--- config.mk ---
export PLATFORM = asap7
export DESIGN_NAME = mem_arbiter_flat
export DESIGN_NICKNAME = d
export VERILOG_FILES = /design/src/rtl/cpu_pkg.sv /design/src/rtl/mem_arbiter_if.sv /design/src/rtl/mem_arbiter_rr_pick.sv /design/src/rtl/mem_arbiter.sv /design/src/flat_wrapper.sv
export SDC_FILE = /design/constraint.sdc
export NUM_CORES = 1
export LEC_CHECK = 0
export BUFFER_PORTS_ARGS = -buffer_cell BUFx3_ASAP7_75t_R
export CAP_MARGIN = 0
export CORE_MARGIN = 1
export CORE_UTILIZATION = 47
export CORNER = BC
export DETAILED_ROUTE_END_ITERATION = 10
export PLACE_DENSITY = 0.78
export RECOVER_POWER = 100
export SYNTH_ARGS = -nofsm -noshare
export SYNTH_HDL_FRONTEND = slang
export SYNTH_HIERARCHICAL = 1
export SYNTH_MINIMUM_KEEP_SIZE = 0
export SYNTH_SLANG_ARGS = --single-unit
--- constraint.sdc ---
# times in ps, capacitances in fF
create_clock -name clk -period 228 [get_ports clk]
set_input_delay 22.8 -clock clk [delete_from_list [all_inputs] [get_ports clk]]
set_output_delay 22.8 -clock clk [all_outputs]
set_load 1 [all_outputs]
--- src/rtl/cpu_pkg.sv ---
// Shared widths, requester ids and the issued-command payload for the memory arbiter.
package cpu_pkg;

  localparam int unsigned ADDR_W       = 4;
  localparam int unsigned DATA_W       = 8;
  localparam int unsigned MAX_LOCK_DEF = 4;

  typedef enum logic [1:0] {
    REQ_CPU  = 2'd0,
    REQ_HOST = 2'd1,
    REQ_NONE = 2'd2
  } req_id_t;

  typedef struct packed {
    logic              we;
    logic [ADDR_W-1:0] addr;
    logic [DATA_W-1:0] wdata;
  } mem_cmd_t;

  // The requester that is not `id`; REQ_NONE maps to REQ_CPU.
  function automatic req_id_t other_id(input req_id_t id);
    return (id == REQ_CPU) ? REQ_HOST : REQ_CPU;
  endfunction

endpackage

--- src/rtl/mem_arbiter_if.sv ---
// One requester's access channel: request/command toward the arbiter, grant/read return back.
interface mem_arbiter_if;
  import cpu_pkg::*;

  logic              req;
  logic              we;
  logic              lock;
  logic [ADDR_W-1:0] addr;
  logic [DATA_W-1:0] wdata;
  logic              gnt;
  logic              rvalid;
  logic [DATA_W-1:0] rdata;

  modport master (output req, we, lock, addr, wdata, input gnt, rvalid, rdata);
  modport slave  (input req, we, lock, addr, wdata, output gnt, rvalid, rdata);

endinterface

--- src/rtl/mem_arbiter_rr_pick.sv ---
// Combinational 2-way round-robin picker with lock ownership and a one-shot hand-over override.
module rr_pick
  import cpu_pkg::*;
(
  input  logic [1:0] eligible,
  input  req_id_t    last_winner,
  input  req_id_t    lock_owner,
  input  logic       force_other,
  output req_id_t    winner_c,
  output logic       valid_c
);

  req_id_t pref;
  logic    pref_elig;
  logic    owner_elig;

  always_comb begin
    pref       = other_id(last_winner);
    pref_elig  = (pref == REQ_CPU) ? eligible[0] : eligible[1];
    owner_elig = 1'b0;
    winner_c   = REQ_NONE;
    valid_c    = 1'b0;

    if (lock_owner == REQ_CPU) begin
      owner_elig = eligible[0];
    end else if (lock_owner == REQ_HOST) begin
      owner_elig = eligible[1];
    end

    if (force_other && pref_elig) begin
      winner_c = pref;
      valid_c  = 1'b1;
    end else if (lock_owner != REQ_NONE) begin
      // A held lock blocks the other side even while the owner is idle.
      if (owner_elig) begin
        winner_c = lock_owner;
        valid_c  = 1'b1;
      end
    end else if (&eligible) begin
      winner_c = pref;
      valid_c  = 1'b1;
    end else if (eligible[0]) begin
      winner_c = REQ_CPU;
      valid_c  = 1'b1;
    end else if (eligible[1]) begin
      winner_c = REQ_HOST;
      valid_c  = 1'b1;
    end
  end

endmodule

--- src/rtl/mem_arbiter.sv ---
// Shares one synchronous 16x8 memory between CPU and host ports: registered round-robin issue,
// bounded lock for read-modify-write, and a one-cycle read-return pipeline.
module mem_arbiter
  import cpu_pkg::*;
#(
  parameter int unsigned MAX_LOCK = MAX_LOCK_DEF
) (
  input  logic              clk,
  input  logic              rst,
  mem_arbiter_if.slave      cpu,
  mem_arbiter_if.slave      host,
  output logic              mem_en,
  output logic              mem_we,
  output logic [ADDR_W-1:0] mem_addr,
  output logic [DATA_W-1:0] mem_wdata,
  input  logic [DATA_W-1:0] mem_rdata
);

  localparam int unsigned CNT_W = $clog2(MAX_LOCK + 1);

  req_id_t          last_winner;
  req_id_t          lock_owner;
  req_id_t          lock_owner_n;
  req_id_t          winner;
  logic [CNT_W-1:0] lock_cnt;
  logic [CNT_W-1:0] lock_cnt_n;
  logic [CNT_W-1:0] cnt_inc;
  logic             force_other;
  logic             force_other_n;
  logic             win_valid;
  logic [1:0]       eligible;
  logic             sel_lock;
  logic             owner_lock;
  logic             owner_req;
  mem_cmd_t         sel_cmd;
  logic [DATA_W-1:0] cpu_rdata_q;
  logic [DATA_W-1:0] host_rdata_q;

  // A request is already consumed on the edge where its grant is showing.
  assign eligible = {host.req & ~host.gnt, cpu.req & ~cpu.gnt};

  rr_pick u_pick (
    .eligible    (eligible),
    .last_winner (last_winner),
    .lock_owner  (lock_owner),
    .force_other (force_other),
    .winner_c    (winner),
    .valid_c     (win_valid)
  );

  always_comb begin
    sel_cmd    = '{we: cpu.we, addr: cpu.addr, wdata: cpu.wdata};
    sel_lock   = cpu.lock;
    owner_lock = cpu.lock;
    owner_req  = cpu.req;
    if (winner == REQ_HOST) begin
      sel_cmd  = '{we: host.we, addr: host.addr, wdata: host.wdata};
      sel_lock = host.lock;
    end
    if (lock_owner == REQ_HOST) begin
      owner_lock = host.lock;
      owner_req  = host.req;
    end
  end

  // Lock bookkeeping; an owner still holding a pending request keeps the lock until it issues.
  always_comb begin
    lock_owner_n  = lock_owner;
    lock_cnt_n    = lock_cnt;
    force_other_n = 1'b0;
    cnt_inc       = lock_cnt + CNT_W'(1);
    if (win_valid) begin
      if (sel_lock && (cnt_inc == CNT_W'(MAX_LOCK))) begin
        lock_owner_n  = REQ_NONE;
        lock_cnt_n    = '0;
        force_other_n = 1'b1;
      end else if (sel_lock) begin
        lock_owner_n = winner;
        lock_cnt_n   = cnt_inc;
      end else begin
        lock_owner_n = REQ_NONE;
        lock_cnt_n   = '0;
      end
    end else if ((lock_owner != REQ_NONE) && !owner_lock && !owner_req) begin
      lock_owner_n = REQ_NONE;
      lock_cnt_n   = '0;
    end
  end

  always_ff @(posedge clk) begin
    if (rst) begin
      cpu.gnt      <= 1'b0;
      host.gnt     <= 1'b0;
      cpu.rvalid   <= 1'b0;
      host.rvalid  <= 1'b0;
      cpu_rdata_q  <= '0;
      host_rdata_q <= '0;
      mem_en       <= 1'b0;
      mem_we       <= 1'b0;
      mem_addr     <= '0;
      mem_wdata    <= '0;
      last_winner  <= REQ_HOST;
      lock_owner   <= REQ_NONE;
      lock_cnt     <= '0;
      force_other  <= 1'b0;
    end else begin
      cpu.gnt     <= win_valid && (winner == REQ_CPU);
      host.gnt    <= win_valid && (winner == REQ_HOST);
      mem_en      <= win_valid;
      mem_we      <= win_valid && sel_cmd.we;
      cpu.rvalid  <= cpu.gnt && !mem_we;
      host.rvalid <= host.gnt && !mem_we;
      lock_owner  <= lock_owner_n;
      lock_cnt    <= lock_cnt_n;
      force_other <= force_other_n;
      if (win_valid) begin
        mem_addr    <= sel_cmd.addr;
        mem_wdata   <= sel_cmd.wdata;
        last_winner <= winner;
      end
      if (cpu.rvalid) begin
        cpu_rdata_q <= mem_rdata;
      end
      if (host.rvalid) begin
        host_rdata_q <= mem_rdata;
      end
    end
  end

  // Memory data arrives in the rvalid cycle; between pulses the last word is held.
  assign cpu.rdata  = cpu.rvalid  ? mem_rdata : cpu_rdata_q;
  assign host.rdata = host.rvalid ? mem_rdata : host_rdata_q;

  gnt_onehot: assert property (@(posedge clk) disable iff (rst) !(cpu.gnt && host.gnt));

endmodule

--- src/flat_wrapper.sv ---
// flat-port wrapper written by rule: the top's interface ports become plain ports
module mem_arbiter_flat import cpu_pkg::*;
#(
  parameter int unsigned MAX_LOCK = MAX_LOCK_DEF
)
  (clk, rst, mem_en, mem_we, mem_addr, mem_wdata, mem_rdata, cpu_req, cpu_we, cpu_lock, cpu_addr, cpu_wdata, cpu_gnt, cpu_rvalid, cpu_rdata, host_req, host_we, host_lock, host_addr, host_wdata, host_gnt, host_rvalid, host_rdata);
  mem_arbiter_if cpu_i ();
  mem_arbiter_if host_i ();
  input  logic clk;
  input  logic rst;
  output logic mem_en;
  output logic mem_we;
  output logic [ADDR_W-1:0] mem_addr;
  output logic [DATA_W-1:0] mem_wdata;
  input  logic [DATA_W-1:0] mem_rdata;
  input wire logic [$bits(cpu_i.req)-1:0] cpu_req;
  input wire logic [$bits(cpu_i.we)-1:0] cpu_we;
  input wire logic [$bits(cpu_i.lock)-1:0] cpu_lock;
  input wire logic [$bits(cpu_i.addr)-1:0] cpu_addr;
  input wire logic [$bits(cpu_i.wdata)-1:0] cpu_wdata;
  output wire logic [$bits(cpu_i.gnt)-1:0] cpu_gnt;
  output wire logic [$bits(cpu_i.rvalid)-1:0] cpu_rvalid;
  output wire logic [$bits(cpu_i.rdata)-1:0] cpu_rdata;
  input wire logic [$bits(host_i.req)-1:0] host_req;
  input wire logic [$bits(host_i.we)-1:0] host_we;
  input wire logic [$bits(host_i.lock)-1:0] host_lock;
  input wire logic [$bits(host_i.addr)-1:0] host_addr;
  input wire logic [$bits(host_i.wdata)-1:0] host_wdata;
  output wire logic [$bits(host_i.gnt)-1:0] host_gnt;
  output wire logic [$bits(host_i.rvalid)-1:0] host_rvalid;
  output wire logic [$bits(host_i.rdata)-1:0] host_rdata;
  assign cpu_i.req = cpu_req;
  assign cpu_i.we = cpu_we;
  assign cpu_i.lock = cpu_lock;
  assign cpu_i.addr = cpu_addr;
  assign cpu_i.wdata = cpu_wdata;
  assign cpu_gnt = cpu_i.gnt;
  assign cpu_rvalid = cpu_i.rvalid;
  assign cpu_rdata = cpu_i.rdata;
  assign host_i.req = host_req;
  assign host_i.we = host_we;
  assign host_i.lock = host_lock;
  assign host_i.addr = host_addr;
  assign host_i.wdata = host_wdata;
  assign host_gnt = host_i.gnt;
  assign host_rvalid = host_i.rvalid;
  assign host_rdata = host_i.rdata;
  mem_arbiter #(.MAX_LOCK(MAX_LOCK)) u_core (.clk(clk), .rst(rst), .cpu(cpu_i), .host(host_i), .mem_en(mem_en), .mem_we(mem_we), .mem_addr(mem_addr), .mem_wdata(mem_wdata), .mem_rdata(mem_rdata));
endmodule
==> impl_metrics.tcl, run 1 <==
set metrics [dict create \
    required_ps 261 \
    rows 29 \
    clock-root-buffer "BUFx2" \
    endpoint_kind "register" \
    synth_top_cell_area_share 0.4102 \
    dp_hpwl_um 464.6 \
    tightest_slew_ps 71.62 \
    finalCritPeriodShare 0.9521 \
    status "finished clean" \
    wl_m2_um 228 \
    syn_to_final_growth_pct 26.46 \
    ys_top_cells_by_area "DFFHQNx1 41%, OA21x2 7.5%, OAI21x1 7.0%, AND2x2 6.4%, NAND2x1 5.9%" \
    avgSynthCellArea_um2 0.1265 \
    crit_type "register to register" \
    async_reset_ff_frac 0 \
    ir_drop_mv 6.289 \
    maxCapViolCount 0 \
    die_width_um 9.970 \
    drive_gt1_frac 0.4968 \
    gr-total-overflow 0 \
    dr_wl_m3_um 279 \
    coreArea_um2 62.15 \
    synth_most_common_cell "DFFHQNx1" \
    finalPower_uw 788.9 \
    fillers 354 \
    clkLatencyLatePin_ps 40 \
    m4_length_um 59 \
    die_h_um 9.970 \
    htreeDepth 2 \
    worstPathCellList "INVx1 > INVx2 > OR3x1 > OAI21x1 > OA21x2 > BUFx2 > AND3x1 > OR3x1 > OA211x2" \
    cpPeakStageDelay_ps 42 \
    dr.pass1.iters 3 \
    diodes 0 \
    globalRouteTotalUtil 0.07475 \
    relSlewSlack 0.7762 \
    cpMaxStageDelayCell "DFFHQNx1" \
    fin_hold_ws_ps 3.919 \
    min_path_type "input port to register" \
    num-nets-final 351 \
    max_freq_mhz 4607 \
    power.leakage_uw 0.02440 \
    ff2ff_path_depth 9 \
    start_util 0.4804 \
    cts.sinks 42 \
    cpLargestDelayFamily "simple AND/OR/NAND/NOR gates" \
    yosysUniqueCellTypes 28 \
    cp-startpoint "u_core/lock_owner[0]$_SDFFE_PP0P_" \
    finalClockSkew_ps 3.970 \
    syn_nets 276 \
    drtIter0Drc 18 \
    grt_max_degree 19 \
    final-hold-violation-count 0 \
    cp.depth 9 \
    io_buffers 73 \
    clockBufferDepth 2 \
    ys_top_cells_by_count "42 x DFFHQNx1, 26 x INVx1, 22 x AND2x2, 22 x OA21x2, 20 x NAND2x1" \
    crit_top_cell "OR3x1" \
    startpoint_type "register" \
    synthCells 236 \
    path_max_fanout 15 \
    slew_viol_final 0 \
    min_from "rst" \
    synthFlopType "DFFHQNx1" \
    hold_depth 3 \
    drt-wirelength-per-cell_um 1.603 \
    fin_tns_setup_ps 0 \
    crit_buf_inv 3 \
    yosysTopAreaCell "DFFHQNx1" \
    routed_via_density 6.054 \
    finalCriticalPeriod_ps 217.1 \
    ant_nets 0 \
    postCtsResizedCells 0 \
    gp_congestion 0.4960 \
    synthesis.area_um2 29.86 \
    routed-via-count 2240 \
    drcViolationCount 0 \
    synth_warnings 34 \
    power_density_nw_per_um2 20890 \
    pin_count 74 \
    dieArea_um2 99.40 \
    rsz0062_at_grt "no" \
    cts_buffers 5 \
    setup_viol 0 \
    clk_pin_slew_ps 28 \
    drt-total-wl_um 593 \
    r2r_start "u_core/lock_owner[0]$_SDFFE_PP0P_" \
    seq_area_frac_synth 0.4102 \
    crit_arrival_ps 250 \
    cts_tree "built" \
    grt_pass1_vias 2210 \
    synth-seq-cells 42 \
    grt_pass1_wl_um 969 \
]
## placed cells by master, fill, tap and decap left out, drive strengths merged
cell	count
AND2	22
AND3	19
AND4	3
AO21	3
AO22	1
AO221	1
AO32	1
AOI21	1
AOI211	1
BUF	88
DFFHQN	42
INV	33
NAND2	20
NOR2	3
OA21	22
OA211	14
OAI21	18
OR3	16
OR4	2
XNOR2	1
XOR2	1
## final cells by class
class / instances / area (µm²) / share of cell area
Clock buffer: 7 / 0.8748 / 0.02317
Clock inverter: 1 / 0.07290 / 0.001931
Inverter: 32 / 1.531 / 0.04054
Multi-Input combinational cell: 149 / 14.78 / 0.3915
Sequential cell: 42 / 12.25 / 0.3243
Tap cell: 58 / 1.691 / 0.04479
Timing Repair Buffer: 81 / 6.561 / 0.1737
## final timing paths
| kind | slack (ps) | to |
|---|---|---|
| worst max register to register | 11 | u_core/mem_wdata[2]$_SDFFE_PP0P_ |
| worst max-delay path | 11 | u_core/mem_wdata[2]$_SDFFE_PP0P_ |
| worst min register to register | 36 | u_core/host.rvalid$_SDFF_PP0_ |
| worst min-delay path | 4 | u_core/last_winner[1]$_SDFFE_PP0P_ |
## stage by stage
stage	utilization	std cells	setup slack, ps	instance area [µm²]
final	0.6076	370	10.93	37.76
after global routing	0.6076	370	5.171	37.76
after CTS	0.6158	370	13.07	38.27
after detailed placement	0.5993	361	11.04	37.25
after global placement	0.5993	361	14.55	37.25
after floorplan	-	236	4.360	29.86
## worst reg2reg max path, stage delays in order, from the launching register on
cell and delay [ps]:
DFFHQNx1 42, INVx1 18, INVx2 10, OR3x1 24
OAI21x1 7, OA21x2 23, BUFx2 31, AND3x1 26
OR3x1 11, OA211x2 19
## flip-flops by register name, indices dropped and copies added (netlist names)
name	flops
u_core/cpu.gnt	1
u_core/cpu.rvalid	1
u_core/cpu_rdata_q	8
u_core/force_other	1
u_core/host.gnt	1
u_core/host.rvalid	1
u_core/host_rdata_q	8
u_core/last_winner	2
u_core/lock_cnt	3
u_core/lock_owner	2
u_core/mem_addr	4
u_core/mem_en	1
u_core/mem_wdata	8
u_core/mem_we	1
## kinds of logic after synthesis
group | share of synthesized area
and+or+nand+nor | 0.2515
AOI/OAI and AO/OA | 0.2324
buffers and inverters | 0.09473
DFF | 0.4102
xor gates and xnor gates | 0.01123
## timing repair
| item | 4_1_cts | 5_1_grt |
|---|---|---|
| hold buffers | 1 | 0 |
| hold endpoints to repair | 3 | 0 |
| endpoints found under the setup margin | 0 | 0 |
| setup buffers | 0 | 0 |
## per-layer routing
layer / vias to the layer above / GRT usage / part of all wire
M2: 1131 / 0.1586 / 0.38
M6: 0 / 0 / 0
M4: 32 / 0.03081 / 0.099
M1: 937 / - / -
M5: 0 / 0.02742 / 0.042
M7: - / 0 / 0
M3: 140 / 0.1478 / 0.47
## report_power, final
part / total [µW] / switching, µW / internal [µW]
Clock: 191 / 94.4 / 96.2
Sequential: 336 / 13.1 / 323
Combinational: 262 / 129 / 134
(Power assumes the default switching activity.)
==> run 2, diff against run 1 <==
--- a/config.mk
+++ b/config.mk
@@ -7,6 +7,7 @@
 export LEC_CHECK = 0
 export BUFFER_PORTS_ARGS = -buffer_cell BUFx3_ASAP7_75t_R
 export CAP_MARGIN = 0
+export CORE_ASPECT_RATIO = 1.75
 export CORE_MARGIN = 1
 export CORE_UTILIZATION = 47
 export CORNER = BC
==> run 2 against run 1 <==
Compared with the run above:
- sequential share of layout area down 0.88 points
- setup slack worse by 3.2 ps
- fmax down 1.5%
- utilization up 2.4 points
- wire length up 6.9%
- critical path type unchanged
- critical endpoint is now u_core/force_other$_SDFF_PP0_
- largest cell class unchanged
==> impl_metrics.tcl, run 2 (same netlist as run 1, synthesis figures left out) <==
set metrics [dict create \
    grt_pass1_vias 2278 \
    placed_cell_area_um2 37.69 \
    power_density_nw_per_um2 22100 \
    crit_buf_inv 3 \
    clkLatencyLatePin_ps 41 \
    dieArea_um2 100.7 \
    swShare 0.2917 \
    final_area_um2 38.81 \
    io_buffers 73 \
    setup_viol 0 \
    die_h_um 12.54 \
    p_seq_frac 0.393 \
    dr_wl_m3_um 342 \
    fin_util 0.6311 \
    layout_common_cells "43 x BUFx2, 42 x BUFx3, 42 x DFFHQNx1, 25 x INVx1" \
    cpPeakStageDelay_ps 46 \
    htreeDepth 2 \
    power.leakage_uw 0.02478 \
    drt-wirelength-per-cell_um 1.638 \
    ff2ff_path_depth 9 \
    cts.sinks 42 \
    slew_viol_final 0 \
    clk_pin_slew_ps 32 \
    endpoint_kind "register" \
    crit_type "register to register" \
    final-hold-violation-count 0 \
    path_max_fanout 15 \
    rows 38 \
    num-nets-final 350 \
    pwr-share-comb 0.309 \
    cts_buffers 5 \
    drcViolationCount 0 \
    maxCapViolCount 0 \
    cp.depth 9 \
    diodes 0 \
    rsz0062_at_grt "no" \
    crit_arrival_ps 251 \
    globalRouteTotalUtil 0.07839 \
    seq_area_um2 12.25 \
    clockBufferDepth 2 \
    clock-root-buffer "BUFx2" \
    required_ps 259 \
    grt_pass1_wl_um 1019 \
    top_regs "u_core/cpu_rdata_q: 8 flops, u_core/host_rdata_q: 8 flops, u_core/mem_wdata: 8 flops" \
    power.internal_uw 607.5 \
    multiInputGateArea_um2 14.78 \
    status "finished clean" \
    gr-total-overflow 0 \
    ant_nets 0 \
    crit_top_cell "OA21x2" \
    fillers 366 \
    gp_congestion 0.5769 \
    max_freq_mhz 4539 \
    routed_via_density 5.953 \
    drtIter0Drc 45 \
    finalPower_uw 857.8 \
    cts_tree "built" \
    m4_length_um 47 \
    worstPathCellList "INVx2 > INVx2 > AO21x1 > AND2x2 > OA21x2 > INVx5 > OA21x2 > OA21x2 > AND4x1" \
    pwr-share-clk 0.299 \
    dr.pass1.iters 2 \
    drive_gt1_frac 0.4984 \
    wl_m2_um 214 \
    relSlewSlack 0.7819 \
    fin_tns_setup_ps 0 \
    syn_to_final_growth_pct 29.98 \
    ir_drop_mv 6.984 \
    cpLargestDelayFamily "compound AO/OA/AOI/OAI gates" \
    finalClockSkew_ps 3.946 \
    grt_max_degree 31 \
    routed-via-count 2304 \
    mostFrequentLayoutCell "BUFx2" \
    finalCritPeriodShare 0.9662 \
    min_path_type "input port to register" \
    p_sw_uw 250.3 \
    cpMaxStageDelayCell "DFFHQNx1" \
    finalCriticalPeriod_ps 220.3 \
    fin_hold_ws_ps 2.324 \
    dp_hpwl_um 509.1 \
    post-cts-setup-buffer-count 0 \
    hold_depth 3 \
    routed.top_layer "M5" \
    startpoint_type "register" \
    die_width_um 8.025 \
    start_util 0.4855 \
    drt-total-wl_um 634 \
    tightest_slew_ps 69.78 \
    pin_count 74 \
    coreArea_um2 61.50 \
]
## run 2: worst min-delay path: stages
cell and delay (ps):
BUFx3 10, OA21x2 11, OA21x2 15
## run 2: layout make-up
class                      count  area share
clock buffer                   7     0.03193
clock inverter                 1    0.008264
inverter                      32     0.04020
multi-input combinational    149      0.3809
sequential                    42      0.3156
tap                           76     0.05710
timing repair buffer          80      0.1660
## run 2: repair_timing
| item | 4_1_cts | 5_1_grt |
|---|---|---|
| gates resized for setup | 0 | 2 |
| hold endpoints to repair | 4 | 0 |
| hold buffers | 1 | 0 |
| endpoints found under the setup margin | 0 | 4 |
## run 2: metal layers
layer  track usage  vias to the layer above
M1               -                      937
M2          0.1373                     1189
M3          0.1809                      136
M4         0.03152                       42
M5         0.02870                        0
M6               0                        0
M7               0                        -
## run 2: final timing paths
kind / start / end / slack [ps]
setup / recovery: u_core/lock_owner[0]$_SDFFE_PP0P_ / u_core/force_other$_SDFF_PP0_ / 8
hold / removal: cpu_we / u_core/mem_we$_SDFF_PP0_ / 2
setup reg to reg: u_core/lock_owner[0]$_SDFFE_PP0P_ / u_core/force_other$_SDFF_PP0_ / 8
hold reg to reg: u_core/mem_we$_SDFF_PP0_ / u_core/host.rvalid$_SDFF_PP0_ / 38
## run 2: power by group through the flow
| stage | logic (µW) | clock network, µW | registers, µW |
|---|---|---|---|
| after floorplan | 206 | 0 | 346 |
| after global placement | 273 | 0 | 347 |
| after detailed placement | 274 | 0 | 348 |
| after CTS | 276 | 259 | 337 |
| after global routing | 276 | 266 | 338 |
| final | 265 | 256 | 337 |
## run 2: through the flow
stage / instances / setup slack (ps)
6_report: 387 / 7.696
3_3_place_gp: 378 / 8.836
3_5_place_dp: 378 / 7.955
4_1_cts: 387 / 4.296
2_1_floorplan: 236 / 4.360
5_1_grt: 387 / 1.474
==> run 3, diff against run 2 <==
--- a/config.mk
+++ b/config.mk
@@ -5,11 +5,12 @@
 export SDC_FILE = /design/constraint.sdc
 export NUM_CORES = 1
 export LEC_CHECK = 0
+export ABC_AREA = 1
 export BUFFER_PORTS_ARGS = -buffer_cell BUFx3_ASAP7_75t_R
 export CAP_MARGIN = 0
 export CORE_ASPECT_RATIO = 1.75
 export CORE_MARGIN = 1
-export CORE_UTILIZATION = 47
+export CORE_UTILIZATION = 48
 export CORNER = BC
 export DETAILED_ROUTE_END_ITERATION = 10
 export PLACE_DENSITY = 0.78
@@ -19,3 +20,4 @@
 export SYNTH_HIERARCHICAL = 1
 export SYNTH_MINIMUM_KEEP_SIZE = 0
 export SYNTH_SLANG_ARGS = --single-unit
+export TNS_END_PERCENT = 20
==> run 3 against run 2 <==
Compared with the run above:
- first-iteration DRC count fell by 58%
- sequential power barely moved
- setup slack improved by 5.1 ps
- final cell count rose by 11%
- via count fell by 2.4%
- clock skew fell by 1.2 ps
- largest power group unchanged
==> impl_metrics.tcl, run 3 <==
set metrics [dict create \
    grt_pass1_wl_um 988 \
    grt_max_degree 22 \
    crit_type "register to register" \
    clkLatencyLatePin_ps 43 \
    dp_slack_ps 15.88 \
    cts_tree "built" \
    htreeDepth 2 \
    final-hold-violation-count 0 \
    cts_hold_buf 13 \
    fin_tns_setup_ps 0 \
    min_from "host_wdata[1]" \
    globalRouteTotalUtil 0.07271 \
    startpoint_type "register" \
    synthesis.area_um2 32.75 \
    setup_ws_ps 12.82 \
    setup_viol 0 \
    dr.pass1.iters 2 \
    yosysTopAreaCell "DFFHQNx1" \
    syn_nets 304 \
    dr_wl_m3_um 316 \
    endpoint_kind "register" \
    avgSynthCellArea_um2 0.1240 \
    crit_arrival_ps 258 \
    synth_most_common_cell "DFFHQNx1" \
    ir_drop_mv 5.723 \
    cpPeakStageDelay_ps 41 \
    die_width_um 8.243 \
    gp_congestion 0.5093 \
    status "finished clean" \
    mostFrequentLayoutCell "BUFx2" \
    finalCritPeriodShare 0.9438 \
    drtIter0Drc 19 \
    holdPathEnd "u_core/mem_wdata[1]$_SDFFE_PP0P_" \
    hold_depth 4 \
    clk_pin_slew_ps 20 \
    synth_warnings 34 \
    finalCriticalPeriod_ps 215.2 \
    dp_hpwl_um 475.7 \
    start_util 0.4883 \
    postCtsResizedCells 0 \
    maxCapViolCount 0 \
    num-nets-final 390 \
    cts.sinks 42 \
    clockBufferDepth 2 \
    cts_buffers 5 \
    post-cts-setup-buffer-count 0 \
    drt-wirelength-per-cell_um 1.364 \
    top_regs "u_core/cpu_rdata_q: 8 flops, u_core/host_rdata_q: 8 flops, u_core/mem_wdata: 8 flops" \
    placed_cell_area_um2 40.37 \
    ys_top_cells_by_count "42 x DFFHQNx1, 41 x INVx1, 28 x NOR2x1" \
    power.leakage_uw 0.02519 \
    routed_via_density 5.218 \
    m4_length_um 51 \
    synth-seq-cells 42 \
    cpMaxStageDelayCell "DFFHQNx1" \
    routed.top_layer "M5" \
    r2r_slack_ps 13 \
    required_ps 271 \
    syn_to_final_growth_pct 27.91 \
    final_area_um2 41.89 \
    finalClockSkew_ps 2.716 \
    ys_top_cells_by_area "DFFHQNx1 37%, NOR2x1 7.5%, AOI21x1 7.1%, AO21x1 6.1%, NAND2x1 5.6%" \
    relSlewSlack 0.6593 \
    seq_area_frac_synth 0.3740 \
    layout_common_cells "48 x BUFx2, 44 x INVx1, 43 x BUFx3, 42 x DFFHQNx1, 29 x NOR2x1" \
    worstPathCellList "INVx1 > NAND2x2 > NOR2x2 > AOI21x1 > OAI21x1 > NAND2x2 > BUFx3 > OA21x2 > AOI21x1" \
    io_buffers 73 \
    wl_m2_um 196 \
    synthCells 264 \
    grt_pass1_vias 2360 \
    tightest_slew_ps 109.0 \
    r2r_start "u_core/lock_owner[0]$_SDFFE_PP0P_" \
    clock-root-buffer "BUFx4" \
    rows 40 \
    diodes 0 \
    ant_nets 0 \
    yosysUniqueCellTypes 29 \
    die_h_um 12.93 \
    rsz0062_at_grt "no" \
    max_freq_mhz 4647 \
    synth_top_cell_area_share 0.3740 \
    dieArea_um2 106.5 \
    gr-total-overflow 0 \
    worstReg2RegEnd "u_core/mem_wdata[4]$_SDFFE_PP0P_" \
    coreArea_um2 67.07 \
    power_density_nw_per_um2 20330 \
    drcViolationCount 0 \
    fin_hold_ws_ps 0.5154 \
    synthFlopType "DFFHQNx1" \
    drt-total-wl_um 588 \
    slew_viol_final 0 \
    routed-via-count 2249 \
    pin_count 74 \
    min_path_type "input port to register" \
    ff2ff_path_depth 9 \
    drive_gt1_frac 0.4302 \
    path_max_fanout 14 \
    async_reset_ff_frac 0 \
]
[run 3: layout make-up]
class                           instances  area (µm²)
Multi-Input combinational cell        162       16.52
Tap cell                               80       2.333
Fill cell                             393       25.18
Timing Repair Buffer                   91       7.261
Clock buffer                            8       1.298
Sequential cell                        42       12.25
Inverter                               48       2.231
[run 3: worst max path at each step]
stage	startpoint	endpoint	cells after the start
finish	u_core/lock_owner[0]$_SDFFE_PP0P_	u_core/mem_wdata[4]$_SDFFE_PP0P_	9
global route	u_core/lock_owner[1]$_SDFFE_PP1P_	u_core/mem_wdata[2]$_SDFFE_PP0P_	9
CTS	u_core/lock_owner[1]$_SDFFE_PP1P_	u_core/lock_owner[0]$_SDFFE_PP0P_	9
detailed placement	u_core/lock_owner[0]$_SDFFE_PP0P_	u_core/lock_owner[0]$_SDFFE_PP0P_	10
global placement	u_core/lock_owner[0]$_SDFFE_PP0P_	u_core/lock_owner[0]$_SDFFE_PP0P_	10
floorplan	u_core/lock_owner[0]$_SDFFE_PP0P_	u_core/lock_cnt[1]$_SDFFE_PP0P_	11
[run 3: report_power, final]
| group | total [µW] | switching (µW) | internal [µW] |
|---|---|---|---|
| clock | 244 | 93.2 | 151 |
| combinational | 269 | 144 | 125 |
| sequential | 339 | 17.4 | 322 |
| total | 852 | 254 | 598 |
[run 3: worst max-delay path, delay by kind of cell (launching register included)]
family | cells | cell delay, ps
compound gates | 4 | 63
simple gates | 3 | 54
buf+inv | 2 | 52
flops | 1 | 41
[run 3: kinds of logic (layout without fill, tap and decap cells)]
| group | Yosys count | count (layout) | share of synthesized area |
|---|---|---|---|
| buffers and inverters | 60 | 147 | 0.1198 |
| xor gates and xnor gates | 2 | 2 | 0.009795 |
| DFF | 42 | 42 | 0.3740 |
| and+or+nand+nor | 86 | 86 | 0.2573 |
| AOI/OAI and AO/OA | 74 | 74 | 0.2391 |
[run 3: layer usage]
| layer | vias up | global-route usage |
|---|---|---|
| M7 | - | 0 |
| M6 | 0 | 0 |
| M5 | 0 | 0.02849 |
| M4 | 32 | 0.03490 |
| M3 | 97 | 0.1664 |
| M2 | 1127 | 0.1228 |
| M1 | 993 | - |
[run 3: stage by stage]
stage	total power, µW	cells	utilization
after floorplan	562.2	264	-
after global placement	626.1	410	0.6020
after detailed placement	628.4	410	0.6020
after CTS	871.9	431	0.6354
after global routing	878.3	431	0.6246
final	851.7	431	0.6246
